<file path="src/rtl/lsu_pkg.sv">
// Shared definitions for the load/store unit: funct3 codes, FSM encoding,
// captured request payload and access-size helpers.
package lsu_pkg;

  localparam logic [2:0] F3_B  = 3'b000;
  localparam logic [2:0] F3_H  = 3'b001;
  localparam logic [2:0] F3_W  = 3'b010;
  localparam logic [2:0] F3_BU = 3'b100;
  localparam logic [2:0] F3_HU = 3'b101;

  typedef enum logic [1:0] {
    IDLE   = 2'd0,
    ACCESS = 2'd1,
    MERGE  = 2'd2,
    RESP   = 2'd3
  } lsu_state_e;

  typedef enum logic [1:0] {
    SZ_B = 2'd0,
    SZ_H = 2'd1,
    SZ_W = 2'd2
  } lsu_size_e;

  typedef struct packed {
    logic        we;
    logic [2:0]  funct3;
    logic [31:0] wdata;
  } lsu_req_t;

  // Unknown funct3 codes fall back to a full-word access.
  function automatic lsu_size_e access_size(input logic we, input logic [2:0] funct3);
    lsu_size_e sz;
    sz = SZ_W;
    if (we) begin
      if (funct3 == F3_B) sz = SZ_B;
      else if (funct3 == F3_H) sz = SZ_H;
    end else begin
      if (funct3 == F3_B || funct3 == F3_BU) sz = SZ_B;
      else if (funct3 == F3_H || funct3 == F3_HU) sz = SZ_H;
    end
    return sz;
  endfunction

  function automatic logic is_misaligned(input lsu_size_e sz, input logic [1:0] offset);
    return (sz == SZ_H && offset[0]) || (sz == SZ_W && offset != 2'b00);
  endfunction

  // Natural alignment: halfwords drop bit 0, words drop both low bits.
  function automatic logic [1:0] eff_offset(input lsu_size_e sz, input logic [1:0] offset);
    logic [1:0] off;
    case (sz)
      SZ_B:    off = offset;
      SZ_H:    off = {offset[1], 1'b0};
      default: off = 2'b00;
    endcase
    return off;
  endfunction

endpackage

</file>
<file path="src/rtl/lsu_align.sv">
// Combinational lane logic: load byte/halfword extract with sign or zero
// extension, and read-modify-write lane merge for sub-word stores.
module lsu_align
  import lsu_pkg::*;
(
  input  lsu_size_e   size,
  input  logic        sign_ext,
  input  logic [1:0]  offset,
  input  logic [31:0] rdata,
  input  logic [31:0] wdata,
  output logic [31:0] load_data,
  output logic [31:0] store_word
);

  logic [7:0]  byte_sel;
  logic [15:0] half_sel;

  always_comb begin
    byte_sel = rdata[7:0];
    case (offset)
      2'd1:    byte_sel = rdata[15:8];
      2'd2:    byte_sel = rdata[23:16];
      2'd3:    byte_sel = rdata[31:24];
      default: ;
    endcase
    half_sel = offset[1] ? rdata[31:16] : rdata[15:0];
    case (size)
      SZ_B:    load_data = {{24{sign_ext & byte_sel[7]}}, byte_sel};
      SZ_H:    load_data = {{16{sign_ext & half_sel[15]}}, half_sel};
      default: load_data = rdata;
    endcase
  end

  // Replace only the addressed byte lanes of the old word.
  always_comb begin
    store_word = rdata;
    for (int i = 0; i < 4; i++) begin
      case (size)
        SZ_B: if (offset == 2'(i)) store_word[8*i +: 8] = wdata[7:0];
        SZ_H: if (offset[1] == i[1]) store_word[8*i +: 8] = i[0] ? wdata[15:8] : wdata[7:0];
        default: store_word[8*i +: 8] = wdata[8*i +: 8];
      endcase
    end
  end

endmodule

</file>
<file path="src/rtl/load_store_unit.sv">
// RISC-V style load/store unit: IDLE/ACCESS/MERGE/RESP FSM with registered
// outputs. Define LSU_MISALIGN_TRAP_EN to report misaligned accesses via resp_err.
module load_store_unit
  import lsu_pkg::*;
#(
  parameter int unsigned ADDR_W = 9,
  parameter int unsigned DATA_W = 32
) (
  input  logic              clk,
  input  logic              reset,
  input  logic              req_valid,
  output logic              req_ready,
  input  logic              req_we,
  input  logic [2:0]        req_funct3,
  input  logic [ADDR_W-1:0] req_addr,
  input  logic [DATA_W-1:0] req_wdata,
  output logic              resp_valid,
  output logic [DATA_W-1:0] resp_rdata,
  output logic              resp_err,
  output logic              mem_read,
  output logic              mem_write,
  output logic [ADDR_W-1:0] mem_addr,
  output logic [DATA_W-1:0] mem_wdata,
  input  logic [DATA_W-1:0] mem_rdata
);

  lsu_state_e        state_q, state_d;
  lsu_req_t          req_q, req_d;
  logic [1:0]        off_q, off_d;
  logic              trap_q, trap_d;
  logic              req_ready_q, req_ready_d;
  logic              mem_read_q, mem_read_d;
  logic              mem_write_q, mem_write_d;
  logic [ADDR_W-1:0] mem_addr_q, mem_addr_d;
  logic [DATA_W-1:0] word_q, word_d;
  logic              resp_valid_q, resp_valid_d;
  logic [DATA_W-1:0] resp_rdata_q, resp_rdata_d;
  logic              resp_err_q, resp_err_d;

  lsu_size_e         in_size, cur_size;
  logic              in_trap;
  logic [DATA_W-1:0] load_data, store_word;

  assign in_size  = access_size(req_we, req_funct3);
  assign cur_size = access_size(req_q.we, req_q.funct3);

`ifdef LSU_MISALIGN_TRAP_EN
  assign in_trap = is_misaligned(in_size, req_addr[1:0]);
`else
  assign in_trap = 1'b0;
`endif

  lsu_align u_align (
    .size       (cur_size),
    .sign_ext   (~req_q.funct3[2]),
    .offset     (off_q),
    .rdata      (mem_rdata),
    .wdata      (req_q.wdata),
    .load_data  (load_data),
    .store_word (store_word)
  );

  // Next state and next values of every registered output.
  always_comb begin
    state_d      = state_q;
    req_d        = req_q;
    off_d        = off_q;
    trap_d       = trap_q;
    req_ready_d  = 1'b0;
    mem_read_d   = 1'b0;
    mem_write_d  = 1'b0;
    mem_addr_d   = mem_addr_q;
    word_d       = word_q;
    resp_valid_d = 1'b0;
    resp_rdata_d = resp_rdata_q;
    resp_err_d   = resp_err_q;
    case (state_q)
      IDLE: begin
        req_ready_d = 1'b1;
        if (req_valid) begin
          state_d     = ACCESS;
          req_ready_d = 1'b0;
          req_d       = '{we: req_we, funct3: req_funct3, wdata: req_wdata};
          off_d       = eff_offset(in_size, req_addr[1:0]);
          trap_d      = in_trap;
          mem_addr_d  = {req_addr[ADDR_W-1:2], 2'b00};
          if (!in_trap) begin
            if (!req_we || in_size != SZ_W) begin
              mem_read_d = 1'b1;
            end else begin
              mem_write_d = 1'b1;
              word_d      = req_wdata;
            end
          end
        end
      end
      ACCESS: begin
        if (trap_q) begin
          state_d      = RESP;
          resp_valid_d = 1'b1;
          resp_rdata_d = '0;
          resp_err_d   = 1'b1;
        end else if (!req_q.we) begin
          state_d      = RESP;
          resp_valid_d = 1'b1;
          resp_rdata_d = load_data;
          resp_err_d   = 1'b0;
        end else if (cur_size != SZ_W) begin
          state_d     = MERGE;
          mem_write_d = 1'b1;
          word_d      = store_word;
        end else begin
          state_d      = RESP;
          resp_valid_d = 1'b1;
          resp_rdata_d = '0;
          resp_err_d   = 1'b0;
        end
      end
      MERGE: begin
        state_d      = RESP;
        resp_valid_d = 1'b1;
        resp_rdata_d = '0;
        resp_err_d   = 1'b0;
      end
      RESP: begin
        state_d     = IDLE;
        req_ready_d = 1'b1;
      end
      default: state_d = IDLE;
    endcase
  end

  always_ff @(posedge clk) begin
    if (reset) begin
      state_q      <= IDLE;
      req_q        <= '0;
      off_q        <= '0;
      trap_q       <= 1'b0;
      req_ready_q  <= 1'b1;
      mem_read_q   <= 1'b0;
      mem_write_q  <= 1'b0;
      mem_addr_q   <= '0;
      word_q       <= '0;
      resp_valid_q <= 1'b0;
      resp_rdata_q <= '0;
      resp_err_q   <= 1'b0;
    end else begin
      state_q      <= state_d;
      req_q        <= req_d;
      off_q        <= off_d;
      trap_q       <= trap_d;
      req_ready_q  <= req_ready_d;
      mem_read_q   <= mem_read_d;
      mem_write_q  <= mem_write_d;
      mem_addr_q   <= mem_addr_d;
      word_q       <= word_d;
      resp_valid_q <= resp_valid_d;
      resp_rdata_q <= resp_rdata_d;
      resp_err_q   <= resp_err_d;
    end
  end

  assign req_ready  = req_ready_q;
  assign mem_read   = mem_read_q;
  assign mem_write  = mem_write_q;
  assign mem_addr   = mem_addr_q;
  assign mem_wdata  = word_q;
  assign resp_valid = resp_valid_q;
  assign resp_rdata = resp_rdata_q;
  assign resp_err   = resp_err_q;

endmodule

</file>
<file path="config.mk">
export PLATFORM = asap7
export DESIGN_NAME = load_store_unit
export DESIGN_NICKNAME = d
export VERILOG_FILES = /design/src/rtl/lsu_pkg.sv /design/src/rtl/lsu_align.sv /design/src/rtl/load_store_unit.sv
export SDC_FILE = /design/constraint.sdc
export NUM_CORES = 1
export LEC_CHECK = 0
export BUFFER_PORTS_ARGS = -buffer_cell BUFx2_ASAP7_75t_R
export CORE_MARGIN = 1
export CORE_UTILIZATION = 55
export CORNER = TC
export DETAILED_ROUTE_END_ITERATION = 8
export HOLD_SLACK_MARGIN = 6.0
export PLACE_DENSITY = 0.88
export SLEW_MARGIN = 20
export SYNTH_ARGS = -nofsm -noshare
export SYNTH_HDL_FRONTEND = slang
export SYNTH_SLANG_ARGS = --single-unit
</file>
<file path="constraint.sdc">
# times in ps, capacitances in fF
create_clock -name clk -period 400 [get_ports clk]
set_input_delay 60 -clock clk [delete_from_list [all_inputs] [get_ports clk]]
set_output_delay 60 -clock clk [all_outputs]
set_load 2 [all_outputs]
</file>
# After elaboration in Yosys (flattened, before gate mapping)
# Index checks and enable logic that the tools add are counted.
[totals]
out_inout_bits = 78
mem_count = 0
inputBits = 80
mem_bits_rw = 0
romBits = 0
word_cells = 109
latch_bits = 0
regBits = 116
[classes]
n_lt_le_gt_ge = 0
shifts = 0
eq_ne = 21
n_bitwise = 5
div_mod_pow = 0
n_reduce_logical = 18
mux = 52
addsub = 0
n_mul = 0
[op_table]
columns = ["op", "count"]
rows = [
  ["$mux W32", 6],
  ["$pmux W32 S2", 3],
  ["$mux W8", 8],
  ["$pmux W8 S2", 4],
  ["$pmux W8 S3", 1],
  ["$mux W2", 11],
  ["$mux W16", 1],
  ["$eq A3 B3 Y1 const B", 4],
  ["$mux W1", 12],
  ["$ne A2 B2 Y1 const B", 6],
  ["$eq A2 B1 Y1 const B", 4],
  ["$eq A2 B2 Y1 const B", 4],
  ["$logic_not A2 Y1", 4],
  ["$pmux W1 S2", 4],
  ["$pmux W2 S4", 1],
  ["$eq A3 B1 Y1 const B", 2],
  ["$logic_not A3 Y1", 2],
  ["$logic_or A1 B1 Y1", 5],
  ["$reduce_and A5 Y1", 1],
  ["$pmux W2 S2", 1],
  ["$reduce_and A2 Y1", 2],
  ["$reduce_bool A2 Y1", 2],
  ["$ne A3 B3 Y1 const B", 1],
  ["$not A1 Y1", 3],
  ["other kinds (3)", 4],
]

# Depth between registers and ports, before layout
# Gate-level depths: netlist (run 1).
[depth]
depth_word = 10
ltp_mapped = 8
depth_no_buf = 5

# Hierarchy
# From an unflattened synthesis (run 1), not the netlist that was laid out.
[hier_totals]
hier_cells = 794
hier_area_um2 = 97.482
[by_module_without_submodules]
columns = ["mod", "n_inst", "cells_per_inst", "area_each_um2", "seq_area_each_um2"]
rows = [
  ["load_store_unit", 1, 597, 75.626, 33.534],
  ["lsu_align", 1, 197, 21.855, 0.000],
]

# Worst setup path after synthesis (run 1)
# Ideal clock, no wire load.
[synth_path]
kind = "flip-flop to flip-flop"
startpoint = "reg state_q[0]"
endpoint = "reg word_q[31] (netlist: mem_wdata[31])"
slack_ps = 133.9
n_path_buf = 2
synth_period_minus_slack_ps = 266.1
path_stages_with_launch = 7
t_required_ps = 379.7
setup_ps = 20.3
t_arrival_ps = 245.9
path_cell_list = "DFFHQNx1 INVx1 NAND2x1 BUFx3 BUFx2 AND3x1 AO221x2"
[synth_between]
elab_chain_len = 3
word_cells_on_any_way = 9
classes_between = "eq/ne: 5; mux: 1; reduce/logical: 3"
[synth_lines]
columns = ["element", "line_no", "text"]
rows = [
  ["from (decl)", "load_store_unit.sv:27", "lsu_state_e state_q, state_d;"],
  ["from (signal assigned)", "load_store_unit.sv:148", "state_q <= state_d;"],
  ["$eq A2 B1 Y1 / $logic_not A2 Y1 (equally long branches)", "load_store_unit.sv:77", "case (state_q)"],
  ["$ne A2 B2 Y1 (no source line) / $reduce_bool A2 Y1 (equally long branches)", "--", ""],
  ["$reduce_and A5 Y1 (no source line)", "--", ""],
  ["to (signal assigned)", "load_store_unit.sv:156", "word_q <= word_d;"],
  ["to (decl)", "load_store_unit.sv:35", "logic [DATA_W-1:0] word_q, word_d;"],
]
# Several ways; a longest one is shown, not always the timed one.
# A chain may end at the register's enable or synchronous reset.

# Worst setup path in the final report (run 1)
[layout_path]
startpoint = "reg req_q[35] (netlist name)"
endpoint = "reg word_q[13] (netlist: mem_wdata[13])"
[layout_between]
elab_chain_len = 6
word_cells_on_any_way = 11
classes_between = "eq/ne: 4; mux: 5; reduce/logical: 2"
[layout_lines]
columns = ["element", "line_no", "text"]
rows = [
  ["from (decl)", "load_store_unit.sv:28", "lsu_req_t req_q, req_d;"],
  ["from (signal assigned)", "load_store_unit.sv:149", "req_q <= req_d;"],
  ["$mux W2", "lsu_pkg.sv:34", "if (we) begin"],
  ["$eq A2 B1 Y1 / $logic_not A2 Y1 (equally long branches)", "lsu_align.sv:38", "case (size)"],
  ["$pmux W8 S2", "lsu_align.sv:38", ""],
  ["$mux W32", "load_store_unit.sv:108", "end else if (cur_size != SZ_W) begin"],
  ["$mux W32", "load_store_unit.sv:103", "end else if (!req_q.we) begin"],
  ["$pmux W32 S2", "load_store_unit.sv:77", ""],
]
# Several ways; a longest one is shown, not always the timed one. The select of a mux whose other input is x is not followed.

==> impl_metrics.yaml, run 1 <==
setup_path:
  r2r_slack_ps: 95
  rr_startpoint: "req_q[35]"
  critPathLaunchType: "flop"
  endpoint_kind: "flop"
  reg2reg_depth: 5
  worstSetupPathType: "flop to flop"
  required_ps: 465
  critPathMaxFanout: 19
  cp.arrival_ps: 371
  r2r-end: "mem_wdata[13]"
drt:
  avgRoutedWirePerCell_um: 2.34
  drc_errors: 0
  drt-total-wl_mm: 2.33
  via_per_inst: 8.00
  routed-wl-m4_um: 424
  ant_nets: 0
  dr.pass1.iters: 4
  dr_wl_m3_mm: 1.03
  drt_iter0_drc: 303
  num_vias: 7965
  drt-m2-wl_um: 767
global_route:
  grt_max_degree: 55
  grt_use_total_pct: 12.4
  grt_pass1_wl_mm: 3.58
  grt_pass1_vias: 6988
  grt_overflow_total: 0
clock_tree:
  hold_buffers: 1
  h-tree-depth: 4
  cts.sinks: 115
  ctsResizeCount: 0
  cts_root_buf: "BUFx4"
  insertion_delay_ps: 83
  cts_made_buffers: 17
  cts.clk_slew.worst_paths_ps: 15
  clk_path_buf_depth: 2
  postCtsSetupRepairBufs: 0
  cts_tree: "done"
final_layout:
  diodes: 0
  finish.utilization_pct: 64.6
  fin_nets: 967
  drive_above_1_share_pct: 43.7
  syn2layout_area_growth_pct: 15.9
die:
  coreArea_um2: 169
  fp-row-count: 48
  dieWidth_um: 15.1
  io_pins: 158
  die_h_um: 15.1
  start_util_pct: 55.7
  die_area_um2: 227
hold_path:
  min-delay-start: "req_wdata[23]"
  hold_class: "input port to flop"
  min_to: "req_q[23]"
  holdPathStages: 2
logic_synthesis:
  synthCells: 771
  synthArstFlopShare_pct: 0
  ys.flop_type: "DFFHQNx1"
  syn-cell-area_um2: 93.9
  yosysUniqueCellTypes: 36
  synth_top_area_share_pct: 35.7
  ys_ff_latch: 115
  yosys.area.top_type: "DFFHQNx1"
  synthTopCellsByArea: "DFFHQNx1 36%, OA211x2 10%, AO32x1 7.1%, INVx1 5.6%, AO21x1 4.7%"
  avgSynthCellArea_um2: 0.122
  ys_warn_count: 1
  synth-seq-area-share_pct: 35.7
timing:
  rsz0062_at_grt: "no"
  tightestPinTransition_ps: 167
  hold_violations: 0
  setup_viol: 0
  timing.final.crit_share_pct: 76.4
  relSlewSlack_pct: 48.0
  tns_ps: 0
  max_freq_mhz: 3270
  clock_skew_ps: 4.68
  slew_violations: 0
  period_minus_slack_ps: 305
power:
  pwr_density_cell_nw_per_um2: 15200
  p_leak_uw: 0.0983
  ir_drop_mv: 4.62
placed_design:
  port_buffers: 154
  dpl.hpwl_mm: 1.69
  gp_congestion: 0.598
run:
  drv_cap: 0
run_status:
  status: "finished, final reports clean"
[per-stage QoR]
stage	area, um2	hold WS [ps]	setup WS, ps	power (uW)	std cells
final	109	9.87	94.5	1660	996
after global routing	109	5.48	88.1	1710	996
after CTS	109	7.70	101	1660	992
after detailed placement	103	62.6	100	1240	959
after global placement	103	61.8	105	1240	959
after floorplan	94.0	58.5	134	1140	773
[kinds of logic (layout without fill, tap and decap cells)]
logic type,count (synthesis),count (layout),share of synthesized area (%)
DFF,115,115,35.7
other,1,3,0.0466
AOI/OAI and AO/OA,285,285,35.1
buffers and inverters,200,327,12.8
and+or+nand+nor,170,170,16.4
[cell usage after synthesis, types with 3 or more instances]
| master | instances |
|---|---|
| OR3x1 | 18 |
| AO221x1 | 21 |
| AND2x2 | 13 |
| AOI211x1 | 8 |
| INVx1 | 120 |
| OAI22x1 | 7 |
| NAND2x1 | 39 |
| OA211x2 | 82 |
| AO32x1 | 57 |
| AO21x1 | 51 |
| AND3x1 | 15 |
| DFFHQNx1 | 115 |
| OA21x2 | 30 |
| BUFx2 | 53 |
| NAND2x2 | 3 |
| OR4x1 | 5 |
| AOI21x1 | 7 |
| BUFx6f | 9 |
| BUFx3 | 13 |
| NOR2x1 | 21 |
| OAI21x1 | 16 |
| OR2x2 | 49 |
[worst max-delay path by stage]
| stage | start | end | slack, ps | cells after the start |
|---|---|---|---|---|
| CTS | req_q[35] | mem_wdata[13] | 101 | 5 |
| global placement | req_q[34] | mem_wdata[9] | 105 | 5 |
| finish | req_q[35] | mem_wdata[13] | 95 | 5 |
| global route | req_q[35] | mem_wdata[13] | 88 | 5 |
| floorplan | state_q[0] | mem_wdata[31] | 134 | 6 |
| detailed placement | req_q[34] | mem_wdata[20] | 100 | 5 |
[state kept, by name, indices dropped and copies added, names as in the netlist]
register and flops:
resp_rdata 32, mem_write 1, mem_wdata 32, req_ready 1
mem_read 1, state_q 2, mem_addr 7, req_q 36
resp_valid 1, off_q 2
[cells in the final DEF (no fill, tap or decap), types with 4 or more instances in the layout]
cell type,instances
BUFx2,163
INVx1,119
DFFHQNx1,115
OA211x2,82
AO32x1,57
AO21x1,51
OR2x2,49
NAND2x1,39
OA21x2,30
NOR2x1,21
AO221x1,21
BUFx10,19
OR3x1,18
OAI21x1,16
AND3x1,15
AND2x2,13
BUFx3,9
AOI211x1,8
OAI22x1,7
AOI21x1,7
INVx3,6
OR4x1,5
BUFx6f,4
[layer usage]
layer / part of all wire (%) / track usage [%]
M2: 33 / 29.0
M3: 44 / 21.9
M4: 18 / 5.39
M5: 4.6 / 4.69
M6: 0 / 0
M7: 0 / 0
[area by class of cell]
| cell class | count | area, um2 |
|---|---|---|
| well taps | 96 | 2.80 |
| repair buffers | 172 | 13.0 |
| tie cells | 3 | 0.131 |
| fillers | 885 | 59.8 |
| clock buffers | 27 | 5.26 |
| clock inverters | 5 | 0.365 |
| inverters | 123 | 5.45 |
| flip-flops and latches | 115 | 33.5 |
| multi-input cells | 455 | 48.4 |
[critical path, stage by stage, from the launching register on]
cell and delay, ps:
DFFHQNx1 80, OA21x2 60, AND2x4 40, OA211x2 44, OR4x1 42, AOI221x1 17
[where the power goes]
part	switching, uW	internal (uW)	leakage, uW	total (uW)
combinational	381	302	0.0644	684
clock	146	274	0.00818	420
sequential	46.4	508	0.0257	554
total	573	1080	0.0983	1660
No activity file was read; power rests on OpenSTA's default activity.
==> inputs of run 2 (changes only) <==
ABC_AREA = 1   (was unset)
CORE_UTILIZATION = 51   (was 55)
PLACE_DENSITY = 0.86   (was 0.88)
clock period = 260 ps   (was 400 ps; I/O delays follow)
==> run 2 against run 1 <==
  * The flow now finishes with violations (negative setup slack)
  * Critical endpoint is now resp_rdata[19]
  * Worst hold slack worse by 3.0 ps
  * Clock power up 78%
  * Synthesized area up 10%
  * Synthesized cell count up 13%
  * Routed wire length up 21%
  * Die area up 16%
  * Sequential power up 59%
  * Final area up 25%
  * Combinational power rose to 2.6 times the previous value
  * Largest cell class unchanged
  * Flip-flop and latch count unchanged
==> impl_metrics.yaml, run 2 <==
run_status:
  status: "finished, violations left"
  violations: "negative setup slack"
drt:
  dr_wl_m3_mm: 1.41
  ant_nets: 0
  via_per_inst: 7.07
  drc_errors: 0
  avgRoutedWirePerCell_um: 2.18
  dr.pass1.iters: 4
  routed-wl-m4_um: 359
  num_vias: 9151
  drt-total-wl_mm: 2.82
  drt_iter0_drc: 128
  drt-m2-wl_um: 959
global_route:
  grt_pass1_wl_mm: 4.19
  grt_max_degree: 63
  use_m3_pct: 25.3
  grt_overflow_total: 0
  grt_use_total_pct: 12.5
  gr-max-usage-layer: "M2"
  grt_pass1_vias: 8162
  gr-usage-m2_pct: 28.2
  use_m4_pct: 3.72
setup_path:
  cp.arrival_ps: 342
  max_stage_delay_ps: 56
  critPathLaunchType: "flop"
  cp_cell_sequence: "OAI21x1 > NOR2x1 > NAND2x1 > AOI21x1 > BUFx3 > OAI21x1 > AOI21x1"
  worstSetupPathType: "flop to flop"
  required_ps: 332
  slowest_stage: "DFFHQNx1"
  endpoint_kind: "flop"
  critPathMaxFanout: 7
  r2r_slack_ps: -10
timing:
  relSlewSlack_pct: 13.5
  timing.final.crit_share_pct: 104
  max_freq_mhz: 3700
  hold_violations: 0
  worst_slack_ps: -10.4
  tightestPinTransition_ps: 277
  period_minus_slack_ps: 270
  clock_skew_ps: 7.77
  rsz0062_at_grt: "yes"
  setup_viol: 44
  slew_violations: 0
logic_synthesis:
  avgSynthCellArea_um2: 0.119
  synth_top_area_share_pct: 32.3
  ys.flop_type: "DFFHQNx1"
  yosysUniqueCellTypes: 30
  synth.most_common_cell: "INVx1"
  synth-seq-area-share_pct: 32.3
  syn-cell-area_um2: 104
  ys_ff_latch: 115
  synthArstFlopShare_pct: 0
  ys_warn_count: 1
  ys_top_cells_by_count: "120 x INVx1, 115 x DFFHQNx1, 102 x OA21x2"
  synthTopCellsByArea: "DFFHQNx1 32%, AOI21x1 10%, OA21x2 10%, OAI21x1 8.7%, AO21x1 8.4%"
  yosys.area.top_type: "DFFHQNx1"
  synthCells: 874
final_layout:
  largest_reg_flops: 36
  final_common_cell: "BUFx2"
  regMostFlops: "req_q"
  syn2layout_area_growth_pct: 31.3
  fillers: 900
  layout_common_cells: "278 x BUFx2, 117 x INVx1, 114 x DFFHQNx1, 102 x OA21x2, 100 x AO21x1"
  fin_cells: 1295
  diodes: 0
  seqCellArea_um2: 33.5
  fin_nets: 1258
  drive_above_1_share_pct: 46.8
  multiInputGateArea_um2: 58.8
placed_design:
  gp_congestion: 0.611
  port_buffers: 154
  dpl.hpwl_mm: 1.99
  place_ws_ps: -13.5
  dp_cells: 1112
die:
  fp-row-count: 52
  dieWidth_um: 16.3
  die_h_um: 16.3
  io_pins: 158
  start_util_pct: 52.0
  coreArea_um2: 199
  die_area_um2: 264
power:
  pwr_density_cell_nw_per_um2: 24900
  p_leak_uw: 0.129
  ir_drop_mv: 10.2
hold_path:
  hold_class: "input port to flop"
clock_tree:
  h-tree-depth: 4
  clk_path_buf_depth: 2
  cts_root_buf: "BUFx4"
  cts_tree: "done"
  cts.sinks: 115
  insertion_delay_ps: 87
  cts_made_buffers: 17
  cts.clk_slew.worst_paths_ps: 15
run:
  drv_cap: 0
run 2: cell types whose count changed after synthesis, moves of 19 or more:
| cell | before | now |
|---|---|---|
| AOI21x1 | 7 | 90 |
| OA211x2 | 82 | 6 |
| OA21x2 | 30 | 102 |
| OAI21x1 | 16 | 77 |
| AO32x1 | 57 | 0 |
| AO21x1 | 51 | 100 |
| OR2x2 | 49 | 0 |
| AND2x2 | 13 | 42 |
| AO221x1 | 21 | 0 |
| NAND2x1 | 39 | 58 |
| NOR2x1 | 21 | 40 |
run 2: per-layer routing:
layer | vias to the layer above | part of all wire, %
M1 | 3505 | -
M2 | 4790 | 34
M3 | 742 | 50
M4 | 114 | 13
M5 | 0 | 3.4
M6 | 0 | 0
M7 | - | 0
run 2: power by group:
part	leakage, uW	internal, uW	switching (uW)
Sequential	0.0258	789	93.2
Clock	0.00982	504	243
Combinational	0.0931	763	1000
run 2: what timing repair did:
| action | CTS | global route |
|---|---|---|
| setup buffers | 5 | 18 |
| gates resized for setup | 4 | 23 |
| hold buffers | 116 | 6 |
| cloned | 0 | 6 |
| setup endpoints to repair | 49 | 61 |
| endpoints found under the hold margin | 105 | 7 |
| pin swaps | 1 | 16 |
run 2: worst max-delay path, delay by kind of cell, from the launching register on:
kind | cells | cell delay (ps)
compound gates | 4 | 99
buf+inv | 1 | 30
flops | 1 | 56
simple gates | 2 | 67
run 2: logic make-up after synthesis:
| kind of cell | after synthesis | share of synthesized area [%] |
|---|---|---|
| AOI/OAI and AO/OA | 411 | 42.8 |
| DFF | 115 | 32.3 |
| and+or+nand+nor | 152 | 13.1 |
| buffers and inverters | 194 | 11.5 |
| other | 1 | 0.0422 |
| xor gates and xnor gates | 1 | 0.155 |
run 2: area by class of cell:
type                    instances  share of cell area [%]
multi-input cells             565                    43.2
flip-flops and latches        115                    24.6
repair buffers                351                    20.8
clock buffers                  26                    4.45
inverters                     125                    4.21
well taps                     104                    2.23
clock inverters                 6                   0.364
tie cells                       3                  0.0964
run 2: metrics by stage:
| stage | area, um2 | hold slack [ps] | power, uW | TNS, ps | util, % |
|---|---|---|---|---|---|
| after floorplan | 104 | 48.0 | 2210 | -43.6 | - |
| after global placement | 117 | 55.8 | 2480 | -62.2 | 58.7 |
| after detailed placement | 117 | 56.3 | 2490 | -111 | 58.7 |
| after CTS | 133 | 6.33 | 3270 | 0 | 66.6 |
| after global routing | 136 | 6.29 | 3480 | -417 | 68.3 |
| final | 136 | 6.88 | 3390 | -172 | 68.3 |
run 2: worst paths after layout:
check,endpoint,startpoint,cells past startpoint
setup reg to reg,resp_rdata[19],req_q[35],7
hold reg to reg,req_q[30],req_q[30],1
setup / recovery,resp_rdata[19],req_q[35],7
hold / removal,resp_rdata[20],mem_rdata[20],4
==> inputs of run 3 (changes only) <==
ABC_AREA = unset   (was 1)
CORE_UTILIZATION = 40   (was 51)
PLACE_DENSITY = 0.72   (was 0.86)
==> run 3 against run 2 <==
  * The run now ends clean
  * Register-to-register slack better by 13 ps
  * Global-route usage fell by 2.0 points
  * Via count down 7.2%
  * Worst hold slack gained 2.3 ps
  * Critical path depth shrank 2
  * Total power shrank 15%
  * Combinational power shrank 30%
  * Flip-flop and latch count unchanged
  * Final area decreased by 10%
  * Core utilization decreased by 16 points
  * Routed wire length down 5.0%
  * Cell count fell by 12%
  * Critical path type unchanged
  * Critical endpoint is now mem_wdata[28]
==> impl_metrics.yaml, run 3 (synthesis gave the netlist of run 1 again) <==
run_status:
  status: "finished, final reports clean"
final_layout:
  final_cell_area_um2: 122
  regMostFlops: "req_q"
  drive_above_1_share_pct: 51.0
  layout_common_cells: "234 x BUFx2, 118 x INVx1, 113 x DFFHQNx1, 82 x OA211x2, 57 x AO32x1"
  fin_nets: 1092
  diodes: 0
  syn2layout_area_growth_pct: 29.8
  largest_reg_flops: 36
  final_common_cell: "BUFx2"
timing:
  tightestPinTransition_ps: 106
  hold_violations: 0
  period_minus_slack_ps: 258
  relSlewSlack_pct: 67.0
  timing.final.crit_share_pct: 99.1
  slew_violations: 0
  max_freq_mhz: 3880
  tns_ps: 0
  clock_skew_ps: 4.64
  rsz0062_at_grt: "no"
  worst_slack_ps: 2.25
  setup_viol: 0
setup_path:
  critPathMostFrequentCell: "AO221x1"
  worstSetupPathType: "flop to flop"
  r2r_slack_ps: 2
  cp_num_buf_inv: 0
  endpoint_kind: "flop"
  max_stage_delay_ps: 72
  cp.arrival_ps: 327
  critPathLaunchType: "flop"
  critPathMaxFanout: 14
  required_ps: 329
  slowest_stage: "DFFHQNx2"
  cp_cell_sequence: "OR2x2 > AND4x2 > AO221x1 > AO221x1 > AO32x1"
  crit_family: "simple AND/OR/NAND/NOR gates"
clock_tree:
  cts.sinks: 115
  cts_tree: "done"
  cts.clk_slew.worst_paths_ps: 15
  insertion_delay_ps: 84
  h-tree-depth: 4
  cts_made_buffers: 17
  cts_root_buf: "BUFx4"
  clk_path_buf_depth: 2
die:
  die_area_um2: 300
  io_pins: 158
  coreArea_um2: 231
  fp-row-count: 56
  dieWidth_um: 17.3
  start_util_pct: 40.7
  die_h_um: 17.3
drt:
  dr.pass1.iters: 5
  avgRoutedWirePerCell_um: 2.36
  drt-total-wl_mm: 2.68
  num_vias: 8491
  ant_nets: 0
  via_per_inst: 7.47
  drc_errors: 0
  drt_iter0_drc: 273
power:
  ir_drop_mv: 7.90
  pwr_density_cell_nw_per_um2: 23600
  p_leak_uw: 0.117
placed_design:
  place_ws_ps: -9.21
  post_dp_cell_area_um2: 108
  port_buffers: 154
  gp_congestion: 0.591
  dpl.hpwl_mm: 1.97
global_route:
  grt_overflow_total: 0
  grt_use_total_pct: 10.5
  grt_pass1_vias: 7293
  grt_max_degree: 48
  grt_pass1_wl_mm: 3.94
hold_path:
  hold_class: "input port to flop"
run:
  drv_cap: 0
[run 3: worst paths after layout]
| kind | end | from | depth (start not counted) |
|---|---|---|---|
| max | mem_wdata[28] | req_q[34] | 5 |
| min reg2reg | resp_rdata[19] | resp_rdata[19] | 2 |
| max reg2reg | mem_wdata[28] | req_q[34] | 5 |
| min | off_q[0] | req_funct3[0] | 4 |
[run 3: final cells by class]
cell class,count,area [um2]
Sequential cell,115,33.6
Timing Repair Buffer,297,24.0
Inverter,123,5.48
Tap cell,112,3.27
Clock buffer,26,6.60
Tie cell,3,0.131
Multi-Input combinational cell,455,48.4
Clock inverter,5,0.394
Fill cell,1207,109
[run 3: worst min-delay path, stage by stage]
cell	delay (ps)
BUFx2	13
INVx1	10
AO32x1	25
AND2x2	19
[run 3: timing repair]
item / in CTS / in global routing
setup buffers: 1 / 5
hold endpoints to repair: 48 / 36
pin swaps: 0 / 11
endpoints found under the setup margin: 11 / 69
resized for setup: 1 / 4
hold buffers: 44 / 36
gates cloned: 0 / 0
[run 3: through the flow]
stage               cells  total power (uW)  utilization (%)  hold WS [ps]
detailed placement   1019              2060             47.0          63.4
global placement     1019              2050             47.0          62.9
CTS                  1095              2860             51.4          6.11
global route         1136              2960             52.8          6.13
floorplan             773              1760                -          52.2
finish               1136              2880             52.8          9.17
[run 3: layer usage]
metal / global-route usage [%] / wire, um / vias to the layer above
M7: 0 / 0 / -
M4: 3.89 / 374 / 105
M2: 25.7 / 1010 / 4485
M5: 2.68 / 72 / 0
M6: 0 / 0 / 0
M3: 19.4 / 1220 / 700
M1: - / - / 3201
[run 3: power breakdown]
group / total (uW) / internal (uW) / switching (uW)
combinational: 1230 / 594 / 640
sequential: 846 / 781 / 64.6
clock: 795 / 554 / 241
